===== src/rtl/core_pkg.sv =====
// core_pkg: shared definitions for the pipeline sequencing logic.
//   ctrl_state_e : sequencing FSM states (RUN / MEM_WAIT / FLUSH)
//   seq_ctrl_t   : the enable/flush/redirect bundle driven to the pipeline
//   CTRL_ZERO    : control word loaded into a pipeline register as a bubble
package core_pkg;

  typedef enum logic [1:0] {
    RUN      = 2'd0,
    MEM_WAIT = 2'd1,
    FLUSH    = 2'd2
  } ctrl_state_e;

  // Width of the per-instruction control word carried by IF/ID and ID/EX.
  localparam int CTRL_WORD_W = 12;
  // A bubble is an instruction with every control bit cleared.
  localparam logic [CTRL_WORD_W-1:0] CTRL_ZERO = '0;

  typedef struct packed {
    logic pc_en;
    logic ifid_en;
    logic idex_en;
    logic exmem_en;
    logic ifid_flush;
    logic idex_flush;
    logic pc_redirect;
  } seq_ctrl_t;

  // Everything frozen (data-memory stall).
  localparam seq_ctrl_t SEQ_HOLD = '{default: 1'b0};

  // Normal flow: every register loads, nothing is squashed.
  localparam seq_ctrl_t SEQ_FLOW = '{pc_en: 1'b1, ifid_en: 1'b1, idex_en: 1'b1,
                                     exmem_en: 1'b1, ifid_flush: 1'b0,
                                     idex_flush: 1'b0, pc_redirect: 1'b0};

  // Flow with IF/ID and ID/EX squashed (reset and post-redirect cycles).
  localparam seq_ctrl_t SEQ_SQUASH = '{pc_en: 1'b1, ifid_en: 1'b1, idex_en: 1'b1,
                                       exmem_en: 1'b1, ifid_flush: 1'b1,
                                       idex_flush: 1'b1, pc_redirect: 1'b0};

  // Redirect: squash the wrong-path instructions and load the corrected PC.
  localparam seq_ctrl_t SEQ_REDIRECT = '{pc_en: 1'b1, ifid_en: 1'b1, idex_en: 1'b1,
                                         exmem_en: 1'b1, ifid_flush: 1'b1,
                                         idex_flush: 1'b1, pc_redirect: 1'b1};

  // Load-use: hold PC and IF/ID, insert one bubble into ID/EX, let EX advance.
  localparam seq_ctrl_t SEQ_LOAD_USE = '{pc_en: 1'b0, ifid_en: 1'b0, idex_en: 1'b1,
                                         exmem_en: 1'b1, ifid_flush: 1'b0,
                                         idex_flush: 1'b1, pc_redirect: 1'b0};

endpackage


===== src/rtl/hazard_detect.sv =====
// hazard_detect: combinational hazard classification for the instruction
// pair sitting in ID and EX.
//   id_rs1/id_rs2, id_uses_rs1/id_uses_rs2 : ID-stage source operands
//   ex_rd, ex_MemRd, ex_RegWr              : EX-stage destination / class
//   ex_Branch, ex_Jump, ex_PCspecial       : EX control-flow class
//   ex_predicted_bit, ex_taken             : prediction vs. real outcome
//   load_use   : ID needs a value an EX load has not produced yet
//   mispredict : fetch went down the wrong path, EX must redirect
module hazard_detect (
  input  logic [4:0] id_rs1,
  input  logic [4:0] id_rs2,
  input  logic       id_uses_rs1,
  input  logic       id_uses_rs2,
  input  logic [4:0] ex_rd,
  input  logic       ex_MemRd,
  input  logic       ex_RegWr,
  input  logic       ex_Branch,
  input  logic       ex_Jump,
  input  logic       ex_PCspecial,
  input  logic       ex_predicted_bit,
  input  logic       ex_taken,
  output logic       load_use,
  output logic       mispredict
);

  logic rs1_hit;
  logic rs2_hit;

  assign rs1_hit = id_uses_rs1 && (id_rs1 == ex_rd);
  assign rs2_hit = id_uses_rs2 && (id_rs2 == ex_rd);

  // x0 is hard-wired zero, so a load targeting it creates no dependency.
  assign load_use = ex_MemRd && ex_RegWr && (ex_rd != 5'd0) && (rs1_hit || rs2_hit);

  // jalr targets are never predicted, so it always redirects.
  assign mispredict = ex_PCspecial ||
                      ((ex_Branch || ex_Jump) && (ex_taken != ex_predicted_bit));

endmodule


===== src/rtl/hazard_ctrl.sv =====
// hazard_ctrl: pipeline sequencing controller for the 5-stage core.
// Each cycle decides whether PC, IF/ID, ID/EX and EX/MEM load, hold or take a
// bubble, and keeps saturating stall / flush statistics.
//   clk, rst (sync, active-high)
//   id_*, ex_*            : hazard inputs from ID and EX
//   mem_MemRd, mem_MemWr  : MEM-stage access in flight
//   dmem_ready            : completion strobe; an access in flight without it
//                           this cycle freezes the whole pipeline
//   pc_en .. exmem_en     : register load enables
//   ifid_flush, idex_flush: load CTRL_ZERO (bubble)
//   pc_redirect           : select the corrected PC computed in EX
//   mem_err               : sticky data-memory timeout
//   ctrl_state            : current FSM state (RUN=0, MEM_WAIT=1, FLUSH=2)
//   stall_cnt, flush_cnt  : saturating event counters
module hazard_ctrl
  import core_pkg::*;
#(
  parameter int FLUSH_CYCLES = 1,
  parameter int MEM_TIMEOUT  = 255,
  parameter int CNT_W        = 16
) (
  input  logic             clk,
  input  logic             rst,
  input  logic [4:0]       id_rs1,
  input  logic [4:0]       id_rs2,
  input  logic             id_uses_rs1,
  input  logic             id_uses_rs2,
  input  logic [4:0]       ex_rd,
  input  logic             ex_MemRd,
  input  logic             ex_RegWr,
  input  logic             ex_Branch,
  input  logic             ex_Jump,
  input  logic             ex_PCspecial,
  input  logic             ex_predicted_bit,
  input  logic             ex_taken,
  input  logic             mem_MemRd,
  input  logic             mem_MemWr,
  input  logic             dmem_ready,
  output logic             pc_en,
  output logic             ifid_en,
  output logic             idex_en,
  output logic             exmem_en,
  output logic             ifid_flush,
  output logic             idex_flush,
  output logic             pc_redirect,
  output logic             mem_err,
  output logic [1:0]       ctrl_state,
  output logic [CNT_W-1:0] stall_cnt,
  output logic [CNT_W-1:0] flush_cnt
);

  localparam logic [2:0]  FLUSH_INIT = 3'(FLUSH_CYCLES - 1);
  localparam logic [15:0] TMO_LIMIT  = 16'(MEM_TIMEOUT);

  logic load_use;
  logic mispredict;
  logic mem_busy;

  hazard_detect u_detect (
    .id_rs1           (id_rs1),
    .id_rs2           (id_rs2),
    .id_uses_rs1      (id_uses_rs1),
    .id_uses_rs2      (id_uses_rs2),
    .ex_rd            (ex_rd),
    .ex_MemRd         (ex_MemRd),
    .ex_RegWr         (ex_RegWr),
    .ex_Branch        (ex_Branch),
    .ex_Jump          (ex_Jump),
    .ex_PCspecial     (ex_PCspecial),
    .ex_predicted_bit (ex_predicted_bit),
    .ex_taken         (ex_taken),
    .load_use         (load_use),
    .mispredict       (mispredict)
  );

  assign mem_busy = (mem_MemRd || mem_MemWr) && !dmem_ready;

  ctrl_state_e      state_q, state_d;
  logic [2:0]       fctr_q, fctr_d;   // flush cycles still owed
  logic [15:0]      tmo_q, tmo_d;     // consecutive stalled memory cycles
  logic             err_q, set_err;
  logic [CNT_W-1:0] stall_q, flush_q;
  logic             stall_ev, flush_ev;
  seq_ctrl_t        ctl;

  // Cycle classification. A stalled access beats everything. Owed flush
  // cycles come next: they are paid in FLUSH and, if a memory stall cut a
  // flush sequence short, in the MEM_WAIT cycle where the access completes.
  // Otherwise the RUN rules apply (also for the unused encoding).
  logic hold_cyc;
  logic flush_cyc;

  assign hold_cyc  = mem_busy;
  assign flush_cyc = !mem_busy &&
                     ((state_q == FLUSH) || ((state_q == MEM_WAIT) && (fctr_q != 3'd0)));

  always_comb begin
    ctl      = SEQ_FLOW;
    state_d  = state_q;
    fctr_d   = fctr_q;
    tmo_d    = tmo_q;
    set_err  = 1'b0;
    stall_ev = 1'b0;
    flush_ev = 1'b0;

    if (rst) begin
      ctl     = SEQ_SQUASH;
      state_d = RUN;
      fctr_d  = 3'd0;
      tmo_d   = 16'd0;
    end else if (hold_cyc) begin
      // The flush counter is left alone so an interrupted flush resumes.
      ctl      = SEQ_HOLD;
      stall_ev = 1'b1;
      state_d  = MEM_WAIT;
      if (state_q != MEM_WAIT) begin
        tmo_d = 16'd1;
      end else if (tmo_q < TMO_LIMIT) begin
        tmo_d = tmo_q + 16'd1;
      end
      set_err = (tmo_d >= TMO_LIMIT);
    end else if (flush_cyc) begin
      // EX holds a bubble here, so any mispredict/load_use is ignored.
      ctl     = SEQ_SQUASH;
      fctr_d  = (fctr_q == 3'd0) ? 3'd0 : fctr_q - 3'd1;
      state_d = (fctr_q <= 3'd1) ? RUN : FLUSH;
    end else begin
      state_d = RUN;
      if (mispredict) begin
        ctl      = SEQ_REDIRECT;
        flush_ev = 1'b1;
        if (FLUSH_CYCLES > 1) begin
          state_d = FLUSH;
          fctr_d  = FLUSH_INIT;
        end
      end else if (load_use) begin
        ctl      = SEQ_LOAD_USE;
        stall_ev = 1'b1;
      end
    end
  end

  always_ff @(posedge clk) begin
    if (rst) begin
      state_q <= RUN;
      fctr_q  <= 3'd0;
      tmo_q   <= 16'd0;
      err_q   <= 1'b0;
      stall_q <= '0;
      flush_q <= '0;
    end else begin
      state_q <= state_d;
      fctr_q  <= fctr_d;
      tmo_q   <= tmo_d;
      err_q   <= err_q || set_err;
      if (stall_ev && (stall_q != {CNT_W{1'b1}})) begin
        stall_q <= stall_q + 1'b1;
      end
      if (flush_ev && (flush_q != {CNT_W{1'b1}})) begin
        flush_q <= flush_q + 1'b1;
      end
    end
  end

  assign pc_en       = ctl.pc_en;
  assign ifid_en     = ctl.ifid_en;
  assign idex_en     = ctl.idex_en;
  assign exmem_en    = ctl.exmem_en;
  assign ifid_flush  = ctl.ifid_flush;
  assign idex_flush  = ctl.idex_flush;
  assign pc_redirect = ctl.pc_redirect;
  assign mem_err     = err_q;
  assign ctrl_state  = state_q;
  assign stall_cnt   = stall_q;
  assign flush_cnt   = flush_q;

endmodule

===== config.mk =====
export PLATFORM = asap7
export DESIGN_NAME = hazard_ctrl
export DESIGN_NICKNAME = d
export VERILOG_FILES = /design/src/rtl/core_pkg.sv /design/src/rtl/hazard_detect.sv /design/src/rtl/hazard_ctrl.sv
export SDC_FILE = /design/constraint.sdc
export NUM_CORES = 1
export LEC_CHECK = 0
export ABC_AREA = 0
export BUFFER_PORTS_ARGS = -buffer_cell BUFx2_ASAP7_75t_R
export CAP_MARGIN = 10
export CORE_ASPECT_RATIO = 1.5
export CORE_UTILIZATION = 50
export CORNER = BC
export DETAILED_ROUTE_END_ITERATION = 16
export GPL_ROUTABILITY_DRIVEN = 0
export PLACE_DENSITY_LB_ADDON = 0.15
export SYNTH_ARGS = -nofsm -noshare
export SYNTH_HDL_FRONTEND = slang
export SYNTH_SLANG_ARGS = --single-unit

===== constraint.sdc =====
# times in ps, capacitances in fF
create_clock -name clk -period 250 [get_ports clk]
set_input_delay 12.5 -clock clk [delete_from_list [all_inputs] [get_ports clk]]
set_output_delay 12.5 -clock clk [all_outputs]
set_load 10 [all_outputs]

# After elaboration in Yosys (flattened, before gate mapping)
# Cells that the tools add are included.
[totals]
register_bits = 54
latchBits = 0
ram_bits = 0
mem_bits_ro = 0
in_bits = 29
out_inout_bits = 42
mem_count = 0
[op_classes]
addsub = 4
multipliers = 0
n_div = 0
n_lt_le_gt_ge = 3
n_eq_ne = 8
shifts = 0
n_mux = 24
bitwise_logic = 2
n_reduce_logical = 24
[op_table]
columns = ["op", "count"]
rows = [
  ["16-bit two-way mux", 4],
  ["16-bit by 1-bit adder with 16-bit output (second input constant)", 3],
  ["7-bit two-way mux", 5],
  ["16-bit != test (second input constant)", 2],
  ["16-bit by 8-bit >= comparator with 1-bit output (second input constant)", 1],
  ["16-bit by 8-bit < comparator with 1-bit output (second input constant)", 1],
  ["1-bit two-way mux", 13],
  ["1-bit logical AND", 11],
  ["5-bit equality test", 2],
  ["1-bit logical OR", 6],
  ["5-bit nonzero test", 1],
  ["3-bit by 1-bit less-or-equal comparator with 1-bit output (second input constant)", 1],
  ["3-bit logical NOT", 1],
  ["3-bit two-way mux", 1],
  ["3-bit nonzero test", 1],
  ["3-bit OR reduction", 1],
  ["3-bit by 1-bit subtractor with 3-bit output (second input constant)", 1],
  ["2-bit by 1-bit equality test with 1-bit output (second input constant)", 1],
  ["2-bit equality test (second input constant)", 1],
  ["1-bit logical NOT", 2],
  ["2-bit two-way mux", 1],
  ["2-bit by 1-bit != test with 1-bit output (second input constant)", 1],
  ["1-bit NOT", 2],
  ["2-bit AND reduction", 1],
  ["1-bit != test", 1],
]

# Logic depth before layout (Yosys ltp)
# Gate-level depths: netlist of the first run.
[depth]
depth_word = 10
depth_mapped = 9
ltp_nobuf = 7

# Hierarchy
# A second synthesis of the first run with hierarchy kept.
[unflattened]
hier_cells = 328
area_unflattened_um2 = 41.553
[by_module_without_submodules]
columns = ["mod", "n_inst", "cells_each", "area_per_inst_um2", "seq_area_each_um2"]
rows = [
  ["hazard_ctrl", 1, 308, 38.812, 15.746],
  ["hazard_detect", 1, 20, 2.741, 0.000],
]

# Worst setup path before layout of the first run
# No wires, ideal clock.
[synth_timing]
path_type = "flip-flop to flip-flop"
startpoint = "reg state_q[0], in the netlist ctrl_state[0]"
endpoint = "reg stall_q[14], in the netlist stall_cnt[14]"
setup_ps = 15.0
arrival_time_ps = 231.4
required_time_ps = 235.0
path_slack_ps = 3.5
path_stages_with_launch = 10
path_buffers = 2
path_cell_list = "DFFHQNx1 INVx1 OA21x2 OA211x2 AO21x1 BUFx3 INVx2 BUFx3 OR4x1 AOI21x1"
[synth_between]
elab_chain_cells = 8
elab_cells_between_ends = 9
classes_between = "eq/ne: 2; mux: 3; reduce/logical: 4"
[synth_lines]
columns = ["item", "line_no", "source"]
rows = [
  ["from (decl)", "hazard_ctrl.sv:78", "ctrl_state_e state_q, state_d;"],
  ["from (signal assigned)", "hazard_ctrl.sv:152", "state_q <= state_d;"],
  ["2-bit by 1-bit equality test with 1-bit output", "hazard_ctrl.sv:95", "((state_q == FLUSH) || ((state_q == MEM_WAIT) && (fctr_q != 3'd0)));"],
  ["1-bit logical AND", "hazard_ctrl.sv:95", ""],
  ["1-bit logical OR *", "hazard_ctrl.sv:95", ""],
  ["1-bit logical AND *", "hazard_ctrl.sv:94", "assign flush_cyc = !mem_busy &&"],
  ["1-bit two-way mux *", "hazard_ctrl.sv:122", "end else if (flush_cyc) begin"],
  ["1-bit two-way mux *", "hazard_ctrl.sv:111", "end else if (hold_cyc) begin"],
  ["1-bit two-way mux *", "hazard_ctrl.sv:106", "if (rst) begin"],
  ["1-bit logical AND *", "hazard_ctrl.sv:156", "if (stall_ev && (stall_q != {CNT_W{1'b1}})) begin"],
  ["to (signal assigned)", "hazard_ctrl.sv:157", "stall_q <= stall_q + 1'b1;"],
  ["to (decl)", "hazard_ctrl.sv:82", "logic [CNT_W-1:0] stall_q, flush_q;"],
]
# Every way passes the cells marked *; elsewhere a longest branch is shown, timed or not.
# A chain may end at the register's enable or synchronous reset.

# Final worst setup path of the first run
[layout_timing]
startpoint = "reg state_q[1], in the netlist ctrl_state[1]"
endpoint = "out ifid_en"
[layout_between]
elab_chain_cells = 7
elab_cells_between_ends = 8
classes_between = "eq/ne: 2; mux: 3; reduce/logical: 3"
[layout_lines]
columns = ["item", "line_no", "source"]
rows = [
  ["2-bit by 1-bit equality test with 1-bit output", "hazard_ctrl.sv:95", ""],
  ["1-bit logical AND", "hazard_ctrl.sv:95", ""],
  ["1-bit logical OR *", "hazard_ctrl.sv:95", ""],
  ["1-bit logical AND *", "hazard_ctrl.sv:94", ""],
  ["7-bit two-way mux *", "hazard_ctrl.sv:122", ""],
  ["7-bit two-way mux *", "hazard_ctrl.sv:111", ""],
  ["7-bit two-way mux *", "hazard_ctrl.sv:106", ""],
  ["to (decl)", "hazard_ctrl.sv:40", "output logic ifid_en,"],
]
# Marked as above.

==> results of run 1 <==
==> cell usage in the layout (no fill, tap or decap), types with 2 or more instances in the layout <==
master	instances
BUFx2	71
OAI21x1	15
BUFx4	5
AND5x1	2
OA211x2	17
DFFHQNx1	54
INVx1	50
OR2x2	9
BUFx3	18
NAND2x1	12
NOR2x1	22
XNOR2x2	14
OR5x1	11
AOI211x1	3
NOR3x1	6
OA21x2	8
AND2x2	7
AND3x2	2
AOI21x1	10
OR3x1	16
AND3x1	16
AO21x1	22
AND4x1	6
OR3x2	4
BUFx4f	2
OR4x1	11
==> kinds of logic (layout without fill, tap and decap cells) <==
kind of cell / after synthesis / count (layout)
buffers and inverters: 68 / 151
and+or+nand+nor: 127 / 127
AOI/OAI and AO/OA: 80 / 80
DFF: 54 / 54
xor gates and xnor gates: 16 / 16
==> what timing repair did <==
action,4_1_cts,5_1_grt
hold endpoints to repair,9,0
hold buffers,3,0
resized for setup,3,3
endpoints found under the setup margin,2,3
setup buffers,1,4
==> per-stage QoR <==
stage          worst slack [ps]  utilization (%)  cells  cell area, um2  setup TNS, ps
4_1_cts                    3.10             62.6    506            52.4              0
3_3_place_gp               8.50             60.6    494            50.7              0
5_1_grt                  -0.115             63.1    510            52.8         -0.115
2_1_floorplan              3.54                -    345            43.4              0
3_5_place_dp               4.79             60.6    494            50.7              0
6_report                   4.12             63.1    510            52.8              0
==> report_power, final <==
part	internal (mW)	total (mW)	switching, mW
Sequential	0.328	0.332	0.00352
Combinational	0.0455	0.103	0.0572
Clock	0.132	0.245	0.113
Total	0.506	0.679	0.174
==> final cells by class <==
type / instances / area [um2]
clock inverters: 1 / 0.102
fillers: 496 / 30.9
flip-flops and latches: 54 / 15.7
well taps: 82 / 2.39
clock buffers: 7 / 1.18
repair buffers: 92 / 7.13
multi-input cells: 223 / 24.0
inverters: 51 / 2.26
==> layer usage <==
metal  share of wire, %  GRT usage [%]
M2                   32           15.1
M3                   54           18.9
M4                  6.4           2.52
M5                  7.0           4.39
M6                    0              0
M7                    0              0
==> state kept, by name (all words and copies together) (netlist names) <==
register	flops
flush_cnt	16
stall_cnt	16
tmo_q	16
fctr_q	3
ctrl_state	2
mem_err	1
==> worst paths after layout <==
| check | start | to | slack, ps | cells past startpoint |
|---|---|---|---|---|
| setup / recovery | ctrl_state[1] | ifid_en | 4 | 6 |
| setup reg to reg | tmo_q[2] | mem_err | 16 | 6 |
| hold reg to reg | tmo_q[12] | tmo_q[12] | 37 | 1 |
| hold / removal | rst | stall_cnt[15] | 5 | 4 |
==> worst min-delay path: cells and delay by family <==
family / cells / cell delay, ps
compound gates: 1 / 8
buf+inv: 3 / 42
==> metrics.cfg, run 1 <==
[logic_synthesis]
synthDistinctLibCells = 36
syn_area_um2 = 43.4
syn_nets = 374
ys_warn_count = 1
ys_seq_area_share_pct = 36.3
synthTopCellsByArea = DFFHQNx1 (36%), XNOR2x2 (5.2%), INVx1 (5.0%), OA211x2 (4.6%), AO21x1 (4.4%)
avgSynthCellArea_um2 = 0.126
synth_most_common_cell = DFFHQNx1
netlist_instances = 345
synth_common_cells = DFFHQNx1 (54), INVx1 (50), AO21x1 (22), NOR2x1 (22)
synth_top_area_share_pct = 36.3
async_flop_share_pct = 0
synthXorXnorAreaFrac_pct = 5.95
yosys_most_used_dff = DFFHQNx1
synthAdderAreaFrac_pct = 0
synthSimpleGateAreaFrac_pct = 28.5
synth_seq_cells = 54
synth_comb_area_leader = simple AND/OR/NAND/NOR gates
synth-compound-area-share_pct = 20.8
yosysTopAreaCell = DFFHQNx1

[clocking]
cts_tree = done
cts-buffers-inserted = 5
cts-htree-levels = 2
worstSkewPairLatency_ps = 45
cts.sinks = 54
clock_path_buffers = 2
clk_pin_slew_ps = 24
cts-root-buf = BUFx4

[worst_setup_path]
critPathBufInv = 2
cp.arrival_ps = 233
critPathTopFamily = compound AO/OA/AOI/OAI gates
cp-start-kind = flip-flop
cp_max_fo = 13
crit_path_frequent_cell = AO21x1
crit_type = reg -> out
cp_slowest_cell = DFFHQNx1
critPathMaxStageDelay_ps = 44
crit_path_end_kind = primary output
required_ps = 238
crit_chain = XNOR2x2, AO21x1, OA211x2, AO21x1, INVx3, BUFx4f

[global_routing]
grt_first_pass_wirelength_um = 1410
grt_pass1_vias = 3411
grt_usage_pct = 8.45
grt_max_degree = 29
grt.overflow.total = 0

[pwr]
p_leak_nw = 33.5
power_mw = 0.679
irDropWorstVdd_mv = 4.31
p_per_area_nw_per_um2 = 12900

[routing]
vias = 3360
drt-total-wl_um = 863
m3_length_um = 467
drt-initial-drc-count = 30
routedWlPerCell_um = 1.69
wl_m4_um = 55
wl_m2_um = 279
dr.pass1.iters = 4
ant_nets = 0
drc_errors = 0
vias_per_cell = 6.59

[sta]
setup_viol = 0
fin_crit_sh_pct = 98.4
period_needed_ps = 246
hold-worst-slack_ps = 4.76
fin_skew_ps = 3.27
drv_slew = 0
slew_headroom_pct = 76.9
tightest_slew_ps = 73.8
fmax_mhz = 4070
hold_viol = 0

[placement]
io_buffers = 70
hpwlAfterDp_um = 659

[die]
io_pins = 71
die-area_um2 = 129
start_util_pct = 51.9
dieHeight_um = 13.4
die_w_um = 9.61
design.core.area_um2 = 83.7
rows = 41

[cells_and_area]
area_delta_synth_final_pct = 21.6
nNetsFinal = 456
drive_above_1_share_pct = 39.3
antennaDiodeCount = 0

[job]
max-cap-violations = 0

[run_status]
status = complete, no violations

[min_path]
hold_path.class = in -> reg

Power figures use the tool's default switching activity.
==> run 2: changes to the inputs <==
Settings changed: BUFFER_PORTS_ARGS -buffer_cell BUFx2_ASAP7_75t_R to unset, DONT_BUFFER_PORTS set to 1, HOLD_SLACK_MARGIN set to 6.0.
==> run 2 against run 1 <==
Compared with the run above: clock skew down 0.23 ps; register-to-register slack hardly changed; maximum frequency grew 1.6%; non-clock buffer count shrank 60; global-route usage fell by 0.41 points; sequential share of layout area grew 3.1 points.
==> metrics.cfg, run 2 (synthesis gave the netlist of run 1 again) <==
[run_status]
status = complete, no violations

[die]
io_pins = 71  ; unchanged
die-area_um2 = 129  ; unchanged
design.core.area_um2 = 83.7  ; unchanged
rows = 41  ; unchanged
start_util_pct = 51.9  ; unchanged
die_w_um = 9.61  ; unchanged
dieHeight_um = 13.4  ; unchanged

[pwr]
seqPwrFrac_pct = 56.0  ; +7.2 points
power.share.switching_pct = 27.5  ; +1.9 points
p_per_area_nw_per_um2 = 12400  ; -3.8%
combPwrFrac_pct = 14.4  ; -0.7 points
irDropWorstVdd_mv = 3.49  ; -19%
internal_power_mw = 0.429  ; -15%
clockPowerShare_pct = 29.6  ; -6.5 points
p_leak_nw = 29.5  ; -12%
p_sw_mw = 0.163  ; -6.2%

[routing]
vias_per_cell = 6.89  ; +4.5%
routedWlPerCell_um = 1.82  ; +7.7%
drt-initial-drc-count = 33  ; +10%
drt-total-wl_um = 820  ; -5.0%
ant_nets = 0  ; unchanged
drc_errors = 0  ; unchanged
vias = 3099  ; -7.8%
dr.pass1.iters = 4  ; unchanged

[sta]
drv_slew = 0  ; unchanged
fin_skew_ps = 3.05  ; -0.228 ps
fin_ws_ps = 8.02  ; +3.91 ps
fin_crit_sh_pct = 96.8  ; -1.6 points
hold_viol = 0  ; unchanged
setup_viol = 0  ; unchanged
slew_headroom_pct = 76.3  ; -0.58 points
hold-worst-slack_ps = 11.3  ; +6.51 ps
final.setup.tns_ps = 0  ; unchanged
fmax_mhz = 4130  ; +1.6%
rsz0062_at_grt = no
period_needed_ps = 242  ; -3.91 ps
tightest_slew_ps = 75.7  ; +1.85 ps

[cells_and_area]
utilization_pct = 57.2  ; -5.9 points
antennaDiodeCount = 0  ; unchanged
fillCellCount = 475  ; -4.2%
final_cell_mix = DFFHQNx1 (54), INVx1 (50), AO21x1 (22), NOR2x1 (22), BUFx3 (20)
final_common_cell = DFFHQNx1
drive_above_1_share_pct = 29.1  ; -10 points
area_delta_synth_final_pct = 10.2
nNetsFinal = 396  ; -13%

[clocking]
cts-htree-levels = 2  ; unchanged
cts.sinks = 54  ; unchanged
clock_path_buffers = 2  ; unchanged
clk_pin_slew_ps = 22  ; -2 ps
cts-buffers-inserted = 5  ; unchanged
cts_tree = done
worstSkewPairLatency_ps = 45  ; about the same
cts-root-buf = BUFx4

[worst_setup_path]
crit_path_end_kind = primary output
crit_type = reg -> out
rrSetupSlack_ps = 15  ; about the same
cp-start-kind = flip-flop
cp.arrival_ps = 229  ; -4 ps
cp_max_fo = 13  ; unchanged
required_ps = 238  ; about the same
rr_worst_depth = 6  ; unchanged

[global_routing]
grt.overflow.total = 0  ; unchanged
grt_max_degree = 31  ; +6.9%
grt_usage_pct = 8.04  ; -0.41 points
grt_pass1_vias = 3032  ; -11%
grt_first_pass_wirelength_um = 1340  ; -5.3%

[placement]
io_buffers = 0  ; -100%
dp_slack_ps = 12.3  ; +7.46 ps
hpwlAfterDp_um = 612  ; -7.2%

[min_path]
hold_depth = 4  ; unchanged
hold_path.class = in -> reg

[job]
max-cap-violations = 0  ; unchanged

[run 2: final timing paths]
path / from / to
worst min register to register: tmo_q[13] / tmo_q[13]
worst max register to register: flush_cnt[8] / flush_cnt[0]
worst max-delay path: ctrl_state[1] / ifid_en
worst min-delay path: rst / ctrl_state[1]
[run 2: cell type report]
| cell class | instances | area [um2] | area share [%] |
|---|---|---|---|
| repair buffers | 32 | 2.67 | 5.58 |
| multi-input cells | 223 | 24.0 | 50.1 |
| well taps | 82 | 2.39 | 5.00 |
| inverters | 51 | 2.26 | 4.72 |
| clock buffers | 7 | 0.700 | 1.46 |
| clock inverters | 1 | 0.117 | 0.244 |
| flip-flops and latches | 54 | 15.7 | 32.9 |
[run 2: per-stage QoR]
stage / instances / instance area (um2) / total power [mW]
2_1_floorplan: 345 / 43.4 / 0.420
3_3_place_gp: 428 / 45.9 / 0.424
3_5_place_dp: 428 / 45.9 / 0.424
4_1_cts: 448 / 47.6 / 0.595
5_1_grt: 450 / 47.8 / 0.607
6_report: 450 / 47.8 / 0.593
[run 2: critical path, stage by stage (launching register included)]
cell and delay [ps]:
DFFHQNx1 44, XNOR2x2 27, AO21x1 24, OA211x2 26
AO21x1 20, INVx3 15, BUFx4f 23
[run 2: power by group through the flow]
stage / logic (mW) / clock network (mW) / registers (mW)
2_1_floorplan: 0.0736 / 0 / 0.346
3_3_place_gp: 0.0785 / 0 / 0.345
3_5_place_dp: 0.0788 / 0 / 0.345
4_1_cts: 0.0845 / 0.179 / 0.332
5_1_grt: 0.0887 / 0.186 / 0.332
6_report: 0.0855 / 0.175 / 0.332
[run 2: repair_timing]
item,CTS,global route
endpoints found under the setup margin,2,2
gates resized for setup,1,1
setup buffers,1,2
endpoints found under the hold margin,24,0
hold buffers,11,0
[run 2: metal layers]
layer,vias to the layer above,wire (um),global-route usage [%]
M5,0,55,3.51
M2,1619,279,15.6
M7,-,0,0
M1,1238,-,-
M3,178,420,17.4
M4,64,64,2.68
M6,0,0,0
==> run 3: changes to the inputs <==
Settings changed: SYNTH_HIERARCHICAL set to 1, SYNTH_MINIMUM_KEEP_SIZE set to 0.
==> run 3 against run 2 <==
Compared with the run above: via count down 6.7%; combinational power shrank 20%; synthesized area down 4.3%; wire length fell by 4.8%; utilization is 0.094 points higher; total power up 13%; critical path type unchanged; critical endpoint unchanged; largest power group unchanged.
==> metrics.cfg, run 3 <==
[job]
max-cap-violations = 0  ; unchanged

[min_path]
holdPathEnd = ctrl_state[0]
worstHoldStart = dmem_ready
hold_depth = 3  ; -1
hold_path.class = in -> reg

[clocking]
cts_setup_buffers = 0  ; -1
cts-htree-levels = 2  ; unchanged
worstSkewPairLatency_ps = 46  ; about the same
cts-buffers-inserted = 5  ; unchanged
clock_path_buffers = 2  ; unchanged
cts-root-buf = BUFx4
clk_pin_slew_ps = 23  ; about the same
cts.repair.resized = 0  ; -1
cts_hold_buffers = 9  ; -2
cts_tree = done
cts.sinks = 54  ; unchanged

[global_routing]
grt.overflow.total = 0  ; unchanged
grt_pass1_vias = 2792  ; -7.9%
grt_first_pass_wirelength_um = 1270  ; -5.0%
grt_usage_pct = 7.87  ; -0.17 points
grt_max_degree = 37  ; +19%

[routing]
dr.pass1.iters = 4  ; unchanged
ant_nets = 0  ; unchanged
vias_per_cell = 6.64  ; -3.5%
routedWlPerCell_um = 1.80  ; -1.5%
drc_errors = 0  ; unchanged
drt-total-wl_um = 781  ; -4.8%
drt-initial-drc-count = 58  ; +76%
vias = 2890  ; -6.7%

[logic_synthesis]
ys_seq_area_share_pct = 37.9  ; +1.6 points
yosys_most_used_dff = DFFHQNx1
yosysTopAreaCell = DFFHQNx1
synth_common_cells = DFFHQNx1 (54), INVx1 (50), AND3x1 (21)
synth_most_common_cell = DFFHQNx1
synth_seq_cells = 54  ; unchanged
ys_warn_count = 33  ; +32
synth_top_area_share_pct = 37.9  ; +1.6 points
netlist_instances = 328  ; -4.9%
syn_area_um2 = 41.6  ; -4.3%
async_flop_share_pct = 0  ; unchanged
syn_nets = 357  ; -4.5%
avgSynthCellArea_um2 = 0.127  ; +0.69%
synthDistinctLibCells = 34  ; -5.6%
synthTopCellsByArea = DFFHQNx1 (38%), XNOR2x2 (6.2%), INVx1 (5.3%), AND3x1 (4.4%), AND2x2 (4.0%)

[worst_setup_path]
required_ps = 238  ; about the same
cp_max_fo = 9  ; -4
cp.arrival_ps = 228  ; -2 ps
rr_worst_depth = 6  ; unchanged
cp-start-kind = flip-flop
rrSetupSlack_ps = 15  ; about the same
timing.rr.end = flush_cnt[0]
r2r_start = flush_cnt[2]
crit_path_end_kind = primary output
crit_type = reg -> out

[pwr]
p_per_area_nw_per_um2 = 14200  ; +15%
p_leak_nw = 30.3  ; +2.8%
power_mw = 0.668  ; +13%
irDropWorstVdd_mv = 6.94  ; +99%

[placement]
dp_cells = 418  ; -2.3%
io_buffers = 0  ; unchanged
hpwlAfterDp_um = 601  ; -1.7%

[cells_and_area]
final_common_cell = DFFHQNx1
regArea_um2 = 15.7  ; unchanged
antennaDiodeCount = 0  ; unchanged
area_delta_synth_final_pct = 12.8
fillCellCount = 435  ; -8.4%
layout.cells.non_filler = 435  ; -3.3%
final_cell_mix = DFFHQNx1 (54), INVx1 (49), AND3x1 (21)
drive_above_1_share_pct = 28.9  ; -0.18 points
nNetsFinal = 381  ; -3.8%
multiInputGateArea_um2 = 22.7  ; -5.2%

[die]
die-area_um2 = 124  ; -3.5%
dieHeight_um = 13.2  ; -1.8%
die_w_um = 9.44  ; -1.7%
rows = 41  ; unchanged
design.core.area_um2 = 81.9  ; -2.1%
io_pins = 71  ; unchanged
start_util_pct = 50.7  ; -1.1 points

[sta]
fin_crit_sh_pct = 96.0  ; -0.77 points
hold-worst-slack_ps = 7.89  ; -3.38 ps
fin_skew_ps = 3.94  ; +0.896 ps
period_needed_ps = 240  ; -1.92 ps
drv_slew = 0  ; unchanged
tightest_slew_ps = 76.3  ; +0.624 ps
final.setup.tns_ps = 0  ; unchanged
hold_viol = 0  ; unchanged
setup_viol = 0  ; unchanged
slew_headroom_pct = 76.2  ; -0.20 points
rsz0062_at_grt = no
fmax_mhz = 4170  ; +0.80%

[run_status]
status = complete, no violations

[run 3: stage by stage]
step	utilization (%)	setup slack, ps	cell area, um2
6_report	57.3	9.94	46.9
5_1_grt	57.3	1.40	46.9
4_1_cts	57.3	9.83	46.9
3_5_place_dp	54.7	8.49	44.8
3_3_place_gp	54.7	10.2	44.8
2_1_floorplan	-	2.95	41.6
[run 3: logic make-up after synthesis]
family | synth area share (%)
and+or+nand+nor | 32.2
buffers and inverters | 7.44
DFF | 37.9
AOI/OAI and AO/OA | 12.6
xor gates and xnor gates | 9.93
[run 3: per-layer routing]
layer  share of wire (%)  vias to the layer above  GRT usage (%)  wire, um
M3                    53                      165           17.0       411
M2                    34                     1538           14.9       265
M6                     0                        0              0         0
M4                    11                       30           4.44        85
M7                     0                        -              0         0
M1                     -                     1157              -         -
M5                   2.4                        0           1.95        19
[run 3: layout make-up]
cell class | count | area share [%]
multi-input combinational | 212 | 48.4
sequential | 54 | 33.6
tap | 82 | 5.10
timing repair buffer | 28 | 4.94
inverter | 51 | 4.82
clock buffer | 7 | 2.95
clock inverter | 1 | 0.155
[run 3: worst max-delay path by stage]
stage                     depth (start not counted)      start       endpoint  slack [ps]
after floorplan                                  11  id_rs2[3]  stall_cnt[10]           3
after global placement                           11  id_rs2[3]  stall_cnt[10]          10
after detailed placement                         11  id_rs2[3]  stall_cnt[10]           8
after CTS                                         5  fctr_q[1]        ifid_en          10
after global routing                              5  fctr_q[1]        ifid_en           1
final                                             5  fctr_q[1]        ifid_en          10
[run 3: power by group]
| group | internal [mW] | leakage, nW | switching (mW) |
|---|---|---|---|
| sequential | 0.327 | 8.89 | 0.00400 |
| clock | 0.157 | 1.34 | 0.112 |
| combinational | 0.0268 | 20.0 | 0.0419 |
[run 3: critical path: stages, from the launching register on]
cell	delay (ps)
DFFHQNx1	56
AND3x1	27
NOR3x1	15
OA33x2	30
BUFx3	20
BUFx3	30
